===== src/rtl/ram_port_arbiter.sv =====
// Two-port RAM arbiter: grants up to two requesters per cycle (A/B), registers RAM commands
// and routes read data back by tag. Define ARB_FIXED_PRIORITY_EN for fixed-priority grants.
module ram_port_arbiter #(
  parameter int unsigned DATA_WIDTH = 8,
  parameter int unsigned ADDR_WIDTH = 4,
  parameter int unsigned NUM_REQ    = 4
) (
  input  logic                             clk,
  input  logic                             rst,
  input  logic [NUM_REQ-1:0]               req_valid,
  input  logic [NUM_REQ-1:0]               req_we,
  input  logic [NUM_REQ*ADDR_WIDTH-1:0]    req_addr,
  input  logic [NUM_REQ*DATA_WIDTH-1:0]    req_wdata,
  output logic [NUM_REQ-1:0]               req_ready,
  output logic [NUM_REQ-1:0]               resp_valid,
  output logic [NUM_REQ*DATA_WIDTH-1:0]    resp_rdata,
  output logic                             wr_en_a,
  output logic                             rd_en_a,
  output logic [ADDR_WIDTH-1:0]            addr_a,
  output logic [DATA_WIDTH-1:0]            wdata_a,
  input  logic [DATA_WIDTH-1:0]            rdata_a,
  output logic                             wr_en_b,
  output logic                             rd_en_b,
  output logic [ADDR_WIDTH-1:0]            addr_b,
  output logic [DATA_WIDTH-1:0]            wdata_b,
  input  logic [DATA_WIDTH-1:0]            rdata_b
);

  localparam int unsigned IdW = (NUM_REQ > 1) ? $clog2(NUM_REQ) : 1;
  localparam logic [IdW-1:0] LastId = IdW'(NUM_REQ - 1);

  logic [ADDR_WIDTH-1:0] addr_arr  [NUM_REQ];
  logic [DATA_WIDTH-1:0] wdata_arr [NUM_REQ];

  for (genvar i = 0; i < NUM_REQ; i++) begin : g_unpack
    assign addr_arr[i]  = req_addr[i*ADDR_WIDTH +: ADDR_WIDTH];
    assign wdata_arr[i] = req_wdata[i*DATA_WIDTH +: DATA_WIDTH];
  end

  function automatic logic [IdW-1:0] next_id(input logic [IdW-1:0] id);
    return (id == LastId) ? '0 : id + 1'b1;
  endfunction

  // Grant scan
  logic [IdW-1:0] ptr_q, ptr_d;
  logic [IdW-1:0] scan_idx;
  logic [IdW-1:0] a_idx, b_idx;
  logic           a_found, b_found;
  logic           hazard, grant_a, grant_b;

  always_comb begin
    a_found  = 1'b0;
    b_found  = 1'b0;
    a_idx    = '0;
    b_idx    = '0;
    scan_idx = ptr_q;
    for (int unsigned k = 0; k < NUM_REQ; k++) begin
      if (req_valid[scan_idx]) begin
        if (!a_found) begin
          a_found = 1'b1;
          a_idx   = scan_idx;
        end else if (!b_found) begin
          b_found = 1'b1;
          b_idx   = scan_idx;
        end
      end
      scan_idx = next_id(scan_idx);
    end
  end

  // A same-address pair with any write lets only A through; the B slot stays empty.
  assign hazard  = a_found && b_found && (addr_arr[a_idx] == addr_arr[b_idx]) &&
                   (req_we[a_idx] || req_we[b_idx]);
  assign grant_a = rst && a_found;
  assign grant_b = rst && b_found && !hazard;

  always_comb begin
    req_ready = '0;
    if (grant_a) req_ready[a_idx] = 1'b1;
    if (grant_b) req_ready[b_idx] = 1'b1;
  end

  always_comb begin
    ptr_d = ptr_q;
`ifdef ARB_FIXED_PRIORITY_EN
    ptr_d = '0;
`else
    if (grant_b) begin
      ptr_d = next_id(b_idx);
    end else if (grant_a) begin
      ptr_d = next_id(a_idx);
    end
`endif
  end

  // Command stage
  logic                  wr_en_a_q, wr_en_a_d, rd_en_a_q, rd_en_a_d;
  logic                  wr_en_b_q, wr_en_b_d, rd_en_b_q, rd_en_b_d;
  logic [ADDR_WIDTH-1:0] addr_a_q, addr_a_d, addr_b_q, addr_b_d;
  logic [DATA_WIDTH-1:0] wdata_a_q, wdata_a_d, wdata_b_q, wdata_b_d;

  always_comb begin
    wr_en_a_d = grant_a && req_we[a_idx];
    rd_en_a_d = grant_a && !req_we[a_idx];
    addr_a_d  = grant_a ? addr_arr[a_idx]  : addr_a_q;
    wdata_a_d = grant_a ? wdata_arr[a_idx] : wdata_a_q;
    wr_en_b_d = grant_b && req_we[b_idx];
    rd_en_b_d = grant_b && !req_we[b_idx];
    addr_b_d  = grant_b ? addr_arr[b_idx]  : addr_b_q;
    wdata_b_d = grant_b ? wdata_arr[b_idx] : wdata_b_q;
  end

  assign wr_en_a = wr_en_a_q;
  assign rd_en_a = rd_en_a_q;
  assign addr_a  = addr_a_q;
  assign wdata_a = wdata_a_q;
  assign wr_en_b = wr_en_b_q;
  assign rd_en_b = rd_en_b_q;
  assign addr_b  = addr_b_q;
  assign wdata_b = wdata_b_q;

  // Tag pipeline: stage 1 sits alongside the command, stage 2 alongside RAM rdata.
  logic           rd1_a_q, rd1_a_d, rd2_a_q, rd2_a_d;
  logic           rd1_b_q, rd1_b_d, rd2_b_q, rd2_b_d;
  logic [IdW-1:0] id1_a_q, id1_a_d, id2_a_q, id2_a_d;
  logic [IdW-1:0] id1_b_q, id1_b_d, id2_b_q, id2_b_d;

  always_comb begin
    rd1_a_d = rd_en_a_d;
    id1_a_d = a_idx;
    rd1_b_d = rd_en_b_d;
    id1_b_d = b_idx;
    rd2_a_d = rd1_a_q;
    id2_a_d = id1_a_q;
    rd2_b_d = rd1_b_q;
    id2_b_d = id1_b_q;
  end

  // Response stage
  logic [NUM_REQ-1:0]    resp_valid_q, resp_valid_d;
  logic [DATA_WIDTH-1:0] resp_rdata_q [NUM_REQ];
  logic [DATA_WIDTH-1:0] resp_rdata_d [NUM_REQ];

  always_comb begin
    resp_valid_d = '0;
    resp_rdata_d = resp_rdata_q;
    if (rd2_a_q) begin
      resp_valid_d[id2_a_q] = 1'b1;
      resp_rdata_d[id2_a_q] = rdata_a;
    end
    if (rd2_b_q) begin
      resp_valid_d[id2_b_q] = 1'b1;
      resp_rdata_d[id2_b_q] = rdata_b;
    end
  end

  assign resp_valid = resp_valid_q;
  for (genvar i = 0; i < NUM_REQ; i++) begin : g_pack
    assign resp_rdata[i*DATA_WIDTH +: DATA_WIDTH] = resp_rdata_q[i];
  end

  always_ff @(posedge clk) begin
    if (!rst) begin
      ptr_q        <= '0;
      wr_en_a_q    <= 1'b0;
      rd_en_a_q    <= 1'b0;
      addr_a_q     <= '0;
      wdata_a_q    <= '0;
      wr_en_b_q    <= 1'b0;
      rd_en_b_q    <= 1'b0;
      addr_b_q     <= '0;
      wdata_b_q    <= '0;
      rd1_a_q      <= 1'b0;
      id1_a_q      <= '0;
      rd2_a_q      <= 1'b0;
      id2_a_q      <= '0;
      rd1_b_q      <= 1'b0;
      id1_b_q      <= '0;
      rd2_b_q      <= 1'b0;
      id2_b_q      <= '0;
      resp_valid_q <= '0;
      for (int i = 0; i < NUM_REQ; i++) resp_rdata_q[i] <= '0;
    end else begin
      ptr_q        <= ptr_d;
      wr_en_a_q    <= wr_en_a_d;
      rd_en_a_q    <= rd_en_a_d;
      addr_a_q     <= addr_a_d;
      wdata_a_q    <= wdata_a_d;
      wr_en_b_q    <= wr_en_b_d;
      rd_en_b_q    <= rd_en_b_d;
      addr_b_q     <= addr_b_d;
      wdata_b_q    <= wdata_b_d;
      rd1_a_q      <= rd1_a_d;
      id1_a_q      <= id1_a_d;
      rd2_a_q      <= rd2_a_d;
      id2_a_q      <= id2_a_d;
      rd1_b_q      <= rd1_b_d;
      id1_b_q      <= id1_b_d;
      rd2_b_q      <= rd2_b_d;
      id2_b_q      <= id2_b_d;
      resp_valid_q <= resp_valid_d;
      resp_rdata_q <= resp_rdata_d;
    end
  end

endmodule


===== config.mk =====
export PLATFORM = ihp-sg13g2
export DESIGN_NAME = ram_port_arbiter
export DESIGN_NICKNAME = d
export VERILOG_FILES = /design/src/rtl/ram_port_arbiter.sv
export SDC_FILE = /design/constraint.sdc
export NUM_CORES = 1
export LEC_CHECK = 0
export ABC_CLOCK_PERIOD_IN_PS = 4670
export BUFFER_PORTS_ARGS = -buffer_cell sg13g2_buf_2
export CAP_MARGIN = 40
export CORE_MARGIN = 30
export CORE_UTILIZATION = 45
export DETAILED_ROUTE_END_ITERATION = 12
export PLACE_DENSITY = 0.66
export SLEW_MARGIN = 20
export SYNTH_ARGS = -nofsm -noshare
export SYNTH_HDL_FRONTEND = slang
export SYNTH_SLANG_ARGS = --single-unit

===== constraint.sdc =====
create_clock -name clk -period 4.67 [get_ports clk]
set_input_delay 0.934 -clock clk [delete_from_list [all_inputs] [get_ports clk]]
set_output_delay 0.934 -clock clk [all_outputs]
set_load 0.005 [all_outputs]

==> flow_metrics.env, run 1 <==
export IMPL_status="finished with violations"
export IMPL_violations="fanout limit"
export IMPL_nWellTaps=0
export IMPL_final_nets=839
export IMPL_syn_cell_area_um2=8880
export IMPL_initial_utilization_pct=45.3
export IMPL_rows=37
export IMPL_grt_antenna_before_repair=0
export IMPL_syn_inst=522
export IMPL_grtUsageTotal_pct=7.40
export IMPL_synthTopCellsByArea="dfrbpq_1 42%, mux4_1 11%, a21oi_1 5.9%"
export IMPL_use_metal2_pct=18.9
export IMPL_stdcell_area_um2=11200
export IMPL_synth_area_per_cell_um2=17.0
export IMPL_grt_pass1_vias=4542
export IMPL_via_count=4501
export IMPL_rrSetupSlack_ns=2.13
export IMPL_required_ns=3.74
export IMPL_grt_pass1_wl_mm=32.7
export IMPL_grt_overflow=0
export IMPL_rsz0062_at_grt="false"
export IMPL_r2r_cells=13
export IMPL_io_buffers=141
export IMPL_grtUsagemetal4_pct=0.0667
export IMPL_synth_ff_latch_count=76
export IMPL_p_leak_uw=0.586
export IMPL_htreeDepth=4
export IMPL_critical_path_arrival_ns=3.05
export IMPL_synth_commonest_cells="76 x dfrbpq_1, 58 x a21oi_1, 42 x nand2_1"
export IMPL_finalCritPeriodShare_pct=85.3
export IMPL_fp_dieW_um=201
export IMPL_via_per_inst=5.87
export IMPL_tightest_slew_ns=0.570
export IMPL_areaGrowthSynthToFinish_pct=26.6
export IMPL_tns_ns=0
export IMPL_timing_worst_setup_path_type="in2out"
export IMPL_antennaDiodeCount=0
export IMPL_wl_per_cell_um=29.3
export IMPL_metal3_usage_pct=11.4
export IMPL_drv_slew=0
export IMPL_worstSetupStartpoint="req_valid[1]"
export IMPL_crit_path_start_kind="primary input"
export IMPL_hp_start="id1_b_q[0]$_SDFF_PN0_"
export IMPL_synth_most_common_cell="dfrbpq_1"
export IMPL_dieArea_um2=40200
export IMPL_setup_violations=0
export IMPL_n_fill_cell=1086
export IMPL_cts_hold_fix_buffers=0
export IMPL_cts_setup_buffers=0
export IMPL_wirelength_mm=22.5
export IMPL_clkLatencyLatePin_ns=0.29
export IMPL_root_buffer="buf_8"
export IMPL_dr_pass1_iters=4
export IMPL_gp_congestion=0.600
export IMPL_clock_skew_ns=0.00728
export IMPL_path_clk_slew_ns=0.03
export IMPL_grt_busiest_layer="Metal2"
export IMPL_cts_buffers=17
export IMPL_min_path_type="reg2reg"
export IMPL_drt_iter0_drc=267
export IMPL_synth_top_area_cell="dfrbpq_1"
export IMPL_place_area_um2=10500
export IMPL_whs_endpoint="id2_b_q[0]$_SDFF_PN0_"
export IMPL_drive_gt1_share_pct=21.6
export IMPL_grt_max_degree=17
export IMPL_cap_violations=0
export IMPL_yosys_warnings=1
export IMPL_path_max_fanout=8
export IMPL_drc=0
export IMPL_ir_drop_uv=3010
export IMPL_crit_path_end_kind="output pin"
export IMPL_final_antenna_net_count=0
export IMPL_hold_depth=1
export IMPL_slew_headroom_pct=77.3
export IMPL_io_pins=142
export IMPL_synthFlopType="dfrbpq_1"
export IMPL_core_um2=19600
export IMPL_synth_cell_types=37
export IMPL_hpwl_mm=18.8
export IMPL_cts_tree="built"
export IMPL_clockBufferDepth=2
export IMPL_fanout_violations=1
export IMPL_max_freq_mhz=251
export IMPL_synth_top_area_share_pct=41.9
export IMPL_r2r_start="ptr_q[1]$_SDFFE_PN0P_"
export IMPL_final_hold_viol_count=0
export IMPL_cts_resized_gates=0
export IMPL_die_h_um=201
export IMPL_period_needed_ns=3.98
export IMPL_r2r_end="wdata_b[4]$_SDFFE_PN0P_"
export IMPL_clkSinkCount=76
export IMPL_power_per_cell_area_nw_per_um2=221
export IMPL_ys_seq_area_share_pct=41.9
==> worst max-delay path, cell delays in order <==
cell	delay [ns]
buf_2	0.09
buf_1	0.15
and2_1	0.14
a22oi_1	0.08
o21ai_1	0.18
or3_1	0.37
buf_1	0.27
mux4_1	0.21
xnor2_1	0.12
and2_1	0.18
and2_1	0.15
o21ai_1	0.08
buf_2	0.09
==> per-stage QoR <==
stage	utilization, %	instances	power, uW	hold slack, ns	setup slack, ns
finish	57.4	767	2480	0.260	0.687
global route	57.4	767	2590	0.264	0.525
CTS	57.4	767	2500	0.250	0.693
detailed placement	53.4	746	1770	0.256	0.701
global placement	53.4	746	1750	0.253	0.823
floorplan	-	597	1620	0.249	1.48
==> metal layers <==
metal	wire length [um]	vias up	part of all wire (%)
Metal4	1020	0	4.6
Metal1	-	2336	-
Metal2	11500	2026	51
Metal3	9920	139	44
Metal5	0	-	0
==> power by group <==
part           switching, uW  internal, uW
Clock                    212           514
Combinational            343           339
Sequential              43.0          1030
==> state kept, by name, summed over array words and instances (netlist names) <==
name,flops
addr_b,4
rd2_b_q,1
id2_b_q,2
rd_en_a,1
id1_b_q,2
wr_en_a,1
id2_a_q,2
wdata_a,8
wr_en_b,1
rd_en_b,1
ptr_q,2
resp_valid,4
resp_rdata,32
addr_a,4
rd2_a_q,1
wdata_b,8
id1_a_q,2
==> placed cells by master (no fill, tap or decap), types with 2 or more instances in the layout <==
cell type	netlist	final
a22oi_1	2	2
nand2_1	42	42
and3_1	2	2
nor3_2	2	2
xnor2_1	2	2
a21oi_1	58	58
dfrbpq_1	76	76
buf_2	3	141
nor3_1	21	21
inv_1	12	16
nor2_1	41	41
or2_1	3	3
mux4_1	26	26
nand3_1	32	32
nand2b_1	35	35
nor2b_1	21	21
buf_1	28	55
and2_1	14	14
mux2_1	17	17
xor2_1	3	3
tiehi	1	76
o21ai_1	14	14
nand4_1	28	28
nand3b_1	11	11
a221oi_1	3	3
buf_16	2	16
==> worst max path at each step <==
| stage | to | depth (start not counted) |
|---|---|---|
| final | req_ready[0] | 13 |
| after global placement | req_ready[3] | 13 |
| after global routing | req_ready[0] | 13 |
| after CTS | req_ready[0] | 13 |
| after detailed placement | req_ready[0] | 13 |
| after floorplan | req_ready[0] | 14 |
==> cells by family after synthesis <==
family,count (synthesis),synth area share [%]
AND/OR/NAND/NOR,258,26.2
other,1,0.0817
AO/OA/AOI/OAI,78,8.23
buffers and inverters,60,7.95
XOR/XNOR,5,0.817
flip-flops,76,41.9
multiplexers,44,14.8
==> final cells by class <==
cell class,count,area (um2),share of cell area [%]
inverter,13,72.6,0.645
timing repair buffer,196,1680,14.9
clock buffer,17,749,6.66
tie,76,552,4.91
clock inverter,4,21.8,0.194
multi-input combinational,385,4450,39.6
sequential,76,3720,33.1
No activity file was read; power rests on OpenSTA's default activity.
==> inputs of run 2 (changes only) <==
CORE_ASPECT_RATIO = 1.1   (was not set)
==> flow_metrics.env, run 2 (synthesis results as in run 1) <==
export IMPL_status="finished with violations"
export IMPL_violations="fanout limit"
export IMPL_required_ns=3.74
export IMPL_grt_overflow=0
export IMPL_stdcell_area_um2=11300
export IMPL_min_path_type="reg2reg"
export IMPL_dr_pass1_iters=4
export IMPL_clkSinkCount=76
export IMPL_timing_worst_setup_path_type="in2out"
export IMPL_io_buffers=141
export IMPL_critical_path_arrival_ns=2.96
export IMPL_cts_tree="built"
export IMPL_fp_dieW_um=194
export IMPL_die_h_um=207
export IMPL_drc=0
export IMPL_hp_start="id1_b_q[0]$_SDFF_PN0_"
export IMPL_power_per_cell_area_nw_per_um2=221
export IMPL_hold_depth=1
export IMPL_r2r_end="wdata_b[2]$_SDFFE_PN0P_"
export IMPL_final_cell_mix="141 x buf_2, 76 x dfrbpq_1, 76 x tiehi"
export IMPL_final_common_cell="buf_2"
export IMPL_areaGrowthSynthToFinish_pct=26.7
export IMPL_crit_path_start_kind="primary input"
export IMPL_grt_pass1_wl_mm=33.3
export IMPL_via_count=4559
export IMPL_rrSetupSlack_ns=2.19
export IMPL_use_metal2_pct=19.4
export IMPL_grtUsagemetal4_pct=0.446
export IMPL_io_pins=142
export IMPL_ir_drop_uv=2090
export IMPL_cts_setup_buffers=0
export IMPL_via_per_inst=5.94
export IMPL_tightest_slew_ns=0.630
export IMPL_clkLatencyLatePin_ns=0.29
export IMPL_drive_gt1_share_pct=21.6
export IMPL_path_clk_slew_ns=0.03
export IMPL_cts_resized_gates=0
export IMPL_tns_ns=0
export IMPL_r2r_start="ptr_q[1]$_SDFFE_PN0P_"
export IMPL_r2r_cells=11
export IMPL_antennaDiodeCount=0
export IMPL_slew_headroom_pct=74.9
export IMPL_period_needed_ns=3.89
export IMPL_metal3_usage_pct=11.4
export IMPL_setup_violations=0
export IMPL_clock_skew_ns=0.00870
export IMPL_largest_register_ffs=32
export IMPL_rows=38
export IMPL_cts_hold_fix_buffers=0
export IMPL_whs_endpoint="id2_b_q[0]$_SDFF_PN0_"
export IMPL_fanout_violations=1
export IMPL_p_leak_uw=0.559
export IMPL_final_nets=840
export IMPL_hpwl_mm=19.1
export IMPL_core_um2=19200
export IMPL_clockBufferDepth=2
export IMPL_nWellTaps=0
export IMPL_grtUsageTotal_pct=7.59
export IMPL_grt_pass1_vias=4590
export IMPL_wl_per_cell_um=29.8
export IMPL_htreeDepth=4
export IMPL_finalCritPeriodShare_pct=83.4
export IMPL_grt_max_degree=17
export IMPL_gp_congestion=0.593
export IMPL_final_cell_count_no_fill=768
export IMPL_root_buffer="buf_8"
export IMPL_initial_utilization_pct=46.3
export IMPL_path_max_fanout=8
export IMPL_cts_buffers=17
export IMPL_place_area_um2=10500
export IMPL_drv_slew=0
export IMPL_grt_busiest_layer="Metal2"
export IMPL_max_freq_mhz=257
export IMPL_grt_antenna_before_repair=0
export IMPL_drt_iter0_drc=281
export IMPL_cap_violations=0
export IMPL_final_antenna_net_count=0
export IMPL_final_hold_viol_count=0
export IMPL_rsz0062_at_grt="false"
export IMPL_dieArea_um2=40200
export IMPL_place_inst=747
export IMPL_wirelength_mm=22.9
export IMPL_crit_path_end_kind="output pin"
run 2: changes by cell type in the layout (fill, tap and decap cells not counted), sizes merged:
cell	previous run	this run
buf	213	214
run 2: how the worst max path moves through the flow:
stage	start	endpoint	slack, ns	cells past startpoint
6_report	req_valid[3]	req_ready[2]	0.78	12
5_1_grt	req_valid[3]	req_ready[2]	0.60	12
4_1_cts	req_valid[3]	req_ready[2]	0.80	12
3_5_place_dp	req_valid[3]	req_ready[2]	0.81	12
3_3_place_gp	req_valid[3]	req_ready[1]	0.91	11
2_1_floorplan	req_valid[1]	req_ready[0]	1.48	14
run 2: per-layer routing:
metal   wire length [um]  vias to the layer above
Metal1                 -                     2347
Metal2             12100                     2088
Metal3              9940                      124
Metal4               822                        0
Metal5                 0                        -
run 2: worst max-delay path, cell delays in order:
cell	delay, ns
buf_2	0.06
buf_1	0.13
buf_1	0.15
o21ai_1	0.13
a22oi_1	0.10
o21ai_1	0.42
mux4_1	0.37
xnor2_1	0.13
and2_1	0.17
and2_1	0.16
o21ai_1	0.10
buf_2	0.10
run 2: final cells by class:
cell class / count / area [um2]
multi-input cells: 385 / 4450
inverters: 13 / 72.6
fillers: 1058 / 7920
flip-flops and latches: 76 / 3720
repair buffers: 197 / 1690
clock inverters: 4 / 21.8
clock buffers: 17 / 749
tie cells: 76 / 552
run 2: through the flow:
stage | setup slack [ns] | hold slack, ns | power (uW) | utilization, %
detailed placement | 0.807 | 0.251 | 1770 | 54.7
floorplan | 1.48 | 0.249 | 1620 | -
CTS | 0.798 | 0.246 | 2510 | 58.7
finish | 0.776 | 0.255 | 2490 | 58.7
global placement | 0.910 | 0.251 | 1760 | 54.7
global route | 0.601 | 0.251 | 2590 | 58.7
run 2: report_power, final:
| group | switching, uW | internal, uW | total, uW |
|---|---|---|---|
| registers | 42.4 | 1030 | 1070 |
| clock network | 215 | 514 | 730 |
| logic | 344 | 340 | 684 |
| total | 602 | 1890 | 2490 |
==> inputs of run 3 (changes only) <==
ABC_CLOCK_PERIOD_IN_PS = 3700   (was 4670)
clock period = 3.7 ns   (was 4.67 ns; I/O delays follow)
==> flow_metrics.env, run 3 (synthesis results as in run 1) <==
export IMPL_path_max_fanout=8
export IMPL_crit_path_start_kind="primary input"
export IMPL_initial_utilization_pct=46.3
export IMPL_areaGrowthSynthToFinish_pct=26.8
export IMPL_wl_per_cell_um=29.7
export IMPL_p_int_uw=2380
export IMPL_cts_setup_buffers=0
export IMPL_p_total_uw=3150
export IMPL_p_clk_share_pct=29.3
export IMPL_max_freq_mhz=282
export IMPL_finalCritPeriodShare_pct=96.0
export IMPL_wirelength_mm=22.9
export IMPL_final_nets=842
export IMPL_die_h_um=207
export IMPL_drt_iter0_drc=286
export IMPL_n_fill_cell=1034
export IMPL_setup_violations=0
export IMPL_holdWs_ns=0.258
export IMPL_power_per_cell_area_nw_per_um2=280
export IMPL_combinationalPowerShare_pct=27.7
export IMPL_grt_pass1_wl_mm=33.1
export IMPL_final_hold_viol_count=0
export IMPL_clkLatencyLatePin_ns=0.29
export IMPL_final_antenna_net_count=0
export IMPL_status="finished with violations"
export IMPL_p_leak_uw=0.562
export IMPL_fp_dieW_um=194
export IMPL_core_um2=19200
export IMPL_dieArea_um2=40200
export IMPL_grt_pass1_vias=4554
export IMPL_tns_ns=0
export IMPL_fanout_violations=1
export IMPL_clockBufferDepth=2
export IMPL_drv_slew=0
export IMPL_violations="fanout limit"
export IMPL_clock_skew_ns=0.00441
export IMPL_grt_max_degree=17
export IMPL_tightest_slew_ns=0.631
export IMPL_antennaDiodeCount=0
export IMPL_largest_register_ffs=32
export IMPL_final_common_cell="buf_2"
export IMPL_io_pins=142
export IMPL_grt_overflow=0
export IMPL_via_count=4598
export IMPL_critical_path_arrival_ns=2.81
export IMPL_cts_hold_fix_buffers=0
export IMPL_root_buffer="buf_8"
export IMPL_required_ns=2.96
export IMPL_period_needed_ns=3.55
export IMPL_ir_drop_uv=5130
export IMPL_cts_tree="built"
export IMPL_p_seq_share_pct=43.0
export IMPL_path_clk_slew_ns=0.03
export IMPL_timing_worst_setup_path_type="in2out"
export IMPL_power_switching_uw=767
export IMPL_swShare_pct=24.4
export IMPL_gp_congestion=0.597
export IMPL_multi_input_area_um2=4450
export IMPL_drc=0
export IMPL_grtUsageTotal_pct=7.57
export IMPL_rows=38
export IMPL_hpwl_mm=19.1
export IMPL_rsz0062_at_grt="false"
export IMPL_via_per_inst=5.97
export IMPL_slew_headroom_pct=74.8
export IMPL_min_path_type="reg2reg"
export IMPL_nWellTaps=0
export IMPL_cts_buffers=17
export IMPL_htreeDepth=4
export IMPL_crit_path_end_kind="output pin"
export IMPL_grt_antenna_before_repair=0
export IMPL_cts_resized_gates=0
export IMPL_cap_violations=0
export IMPL_clkSinkCount=76
export IMPL_dr_pass1_iters=4
export IMPL_io_buffers=141
export IMPL_drive_gt1_share_pct=21.6
export IMPL_regArea_um2=3720
export IMPL_final_cell_mix="141 x buf_2, 76 x dfrbpq_1, 76 x tiehi"
[run 3: cell types whose count changed in the layout (fill, tap and decap cells not counted), sizes merged]
cell / before / now
buf: 214 / 216
[run 3: worst max-delay path: stages]
cell and delay (ns):
buf_2 0.09, buf_1 0.16, o21ai_1 0.13, a22oi_1 0.09, o21ai_1 0.51, mux4_1 0.40, xnor2_1 0.13, and2_1 0.20
and2_1 0.17, o21ai_1 0.09, buf_2 0.10
[run 3: metal layers]
metal / up-vias / wire, um / track usage (%)
Metal1: 2346 / - / -
Metal2: 2156 / 12100 / 19.5
Metal3: 96 / 10100 / 11.5
Metal4: 0 / 695 / 0.156
Metal5: - / 0 / 0
[run 3: final timing paths]
kind | from | to | slack, ns | depth (start not counted)
max | req_valid[3] | req_ready[1] | 0.15 | 11
min | id1_b_q[0]$_SDFF_PN0_ | id2_b_q[0]$_SDFF_PN0_ | 0.26 | 1
min reg2reg | id1_b_q[0]$_SDFF_PN0_ | id2_b_q[0]$_SDFF_PN0_ | 0.26 | 1
max reg2reg | ptr_q[1]$_SDFFE_PN0P_ | wdata_b[4]$_SDFFE_PN0P_ | 1.03 | 13
[run 3: cell type report]
cell class / count / share of cell area [%]
inverters: 13 / 0.644
flip-flops and latches: 76 / 33.0
multi-input cells: 385 / 39.5
clock buffers: 17 / 6.65
clock inverters: 4 / 0.193
repair buffers: 199 / 15.1
tie cells: 76 / 4.90
[run 3: per-stage QoR]
step                      utilization (%)  setup WS (ns)  std cells  area (um2)
after floorplan                         -          0.901        597        9430
after global placement               54.8          0.356        749       10500
after detailed placement             54.8          0.221        749       10500
after CTS                            58.8          0.215        770       11300
after global routing                 58.8        0.00278        770       11300
final                                58.8          0.149        770       11300
[run 3: power groups by stage]
stage                     Sequential (uW)  Clock [uW]  Combinational, uW
after global placement               1360           0                859
after floorplan                      1360           0                693
after detailed placement             1370           0                870
after global routing                 1370         965                944
final                                1360         922                872
after CTS                            1360         938                873
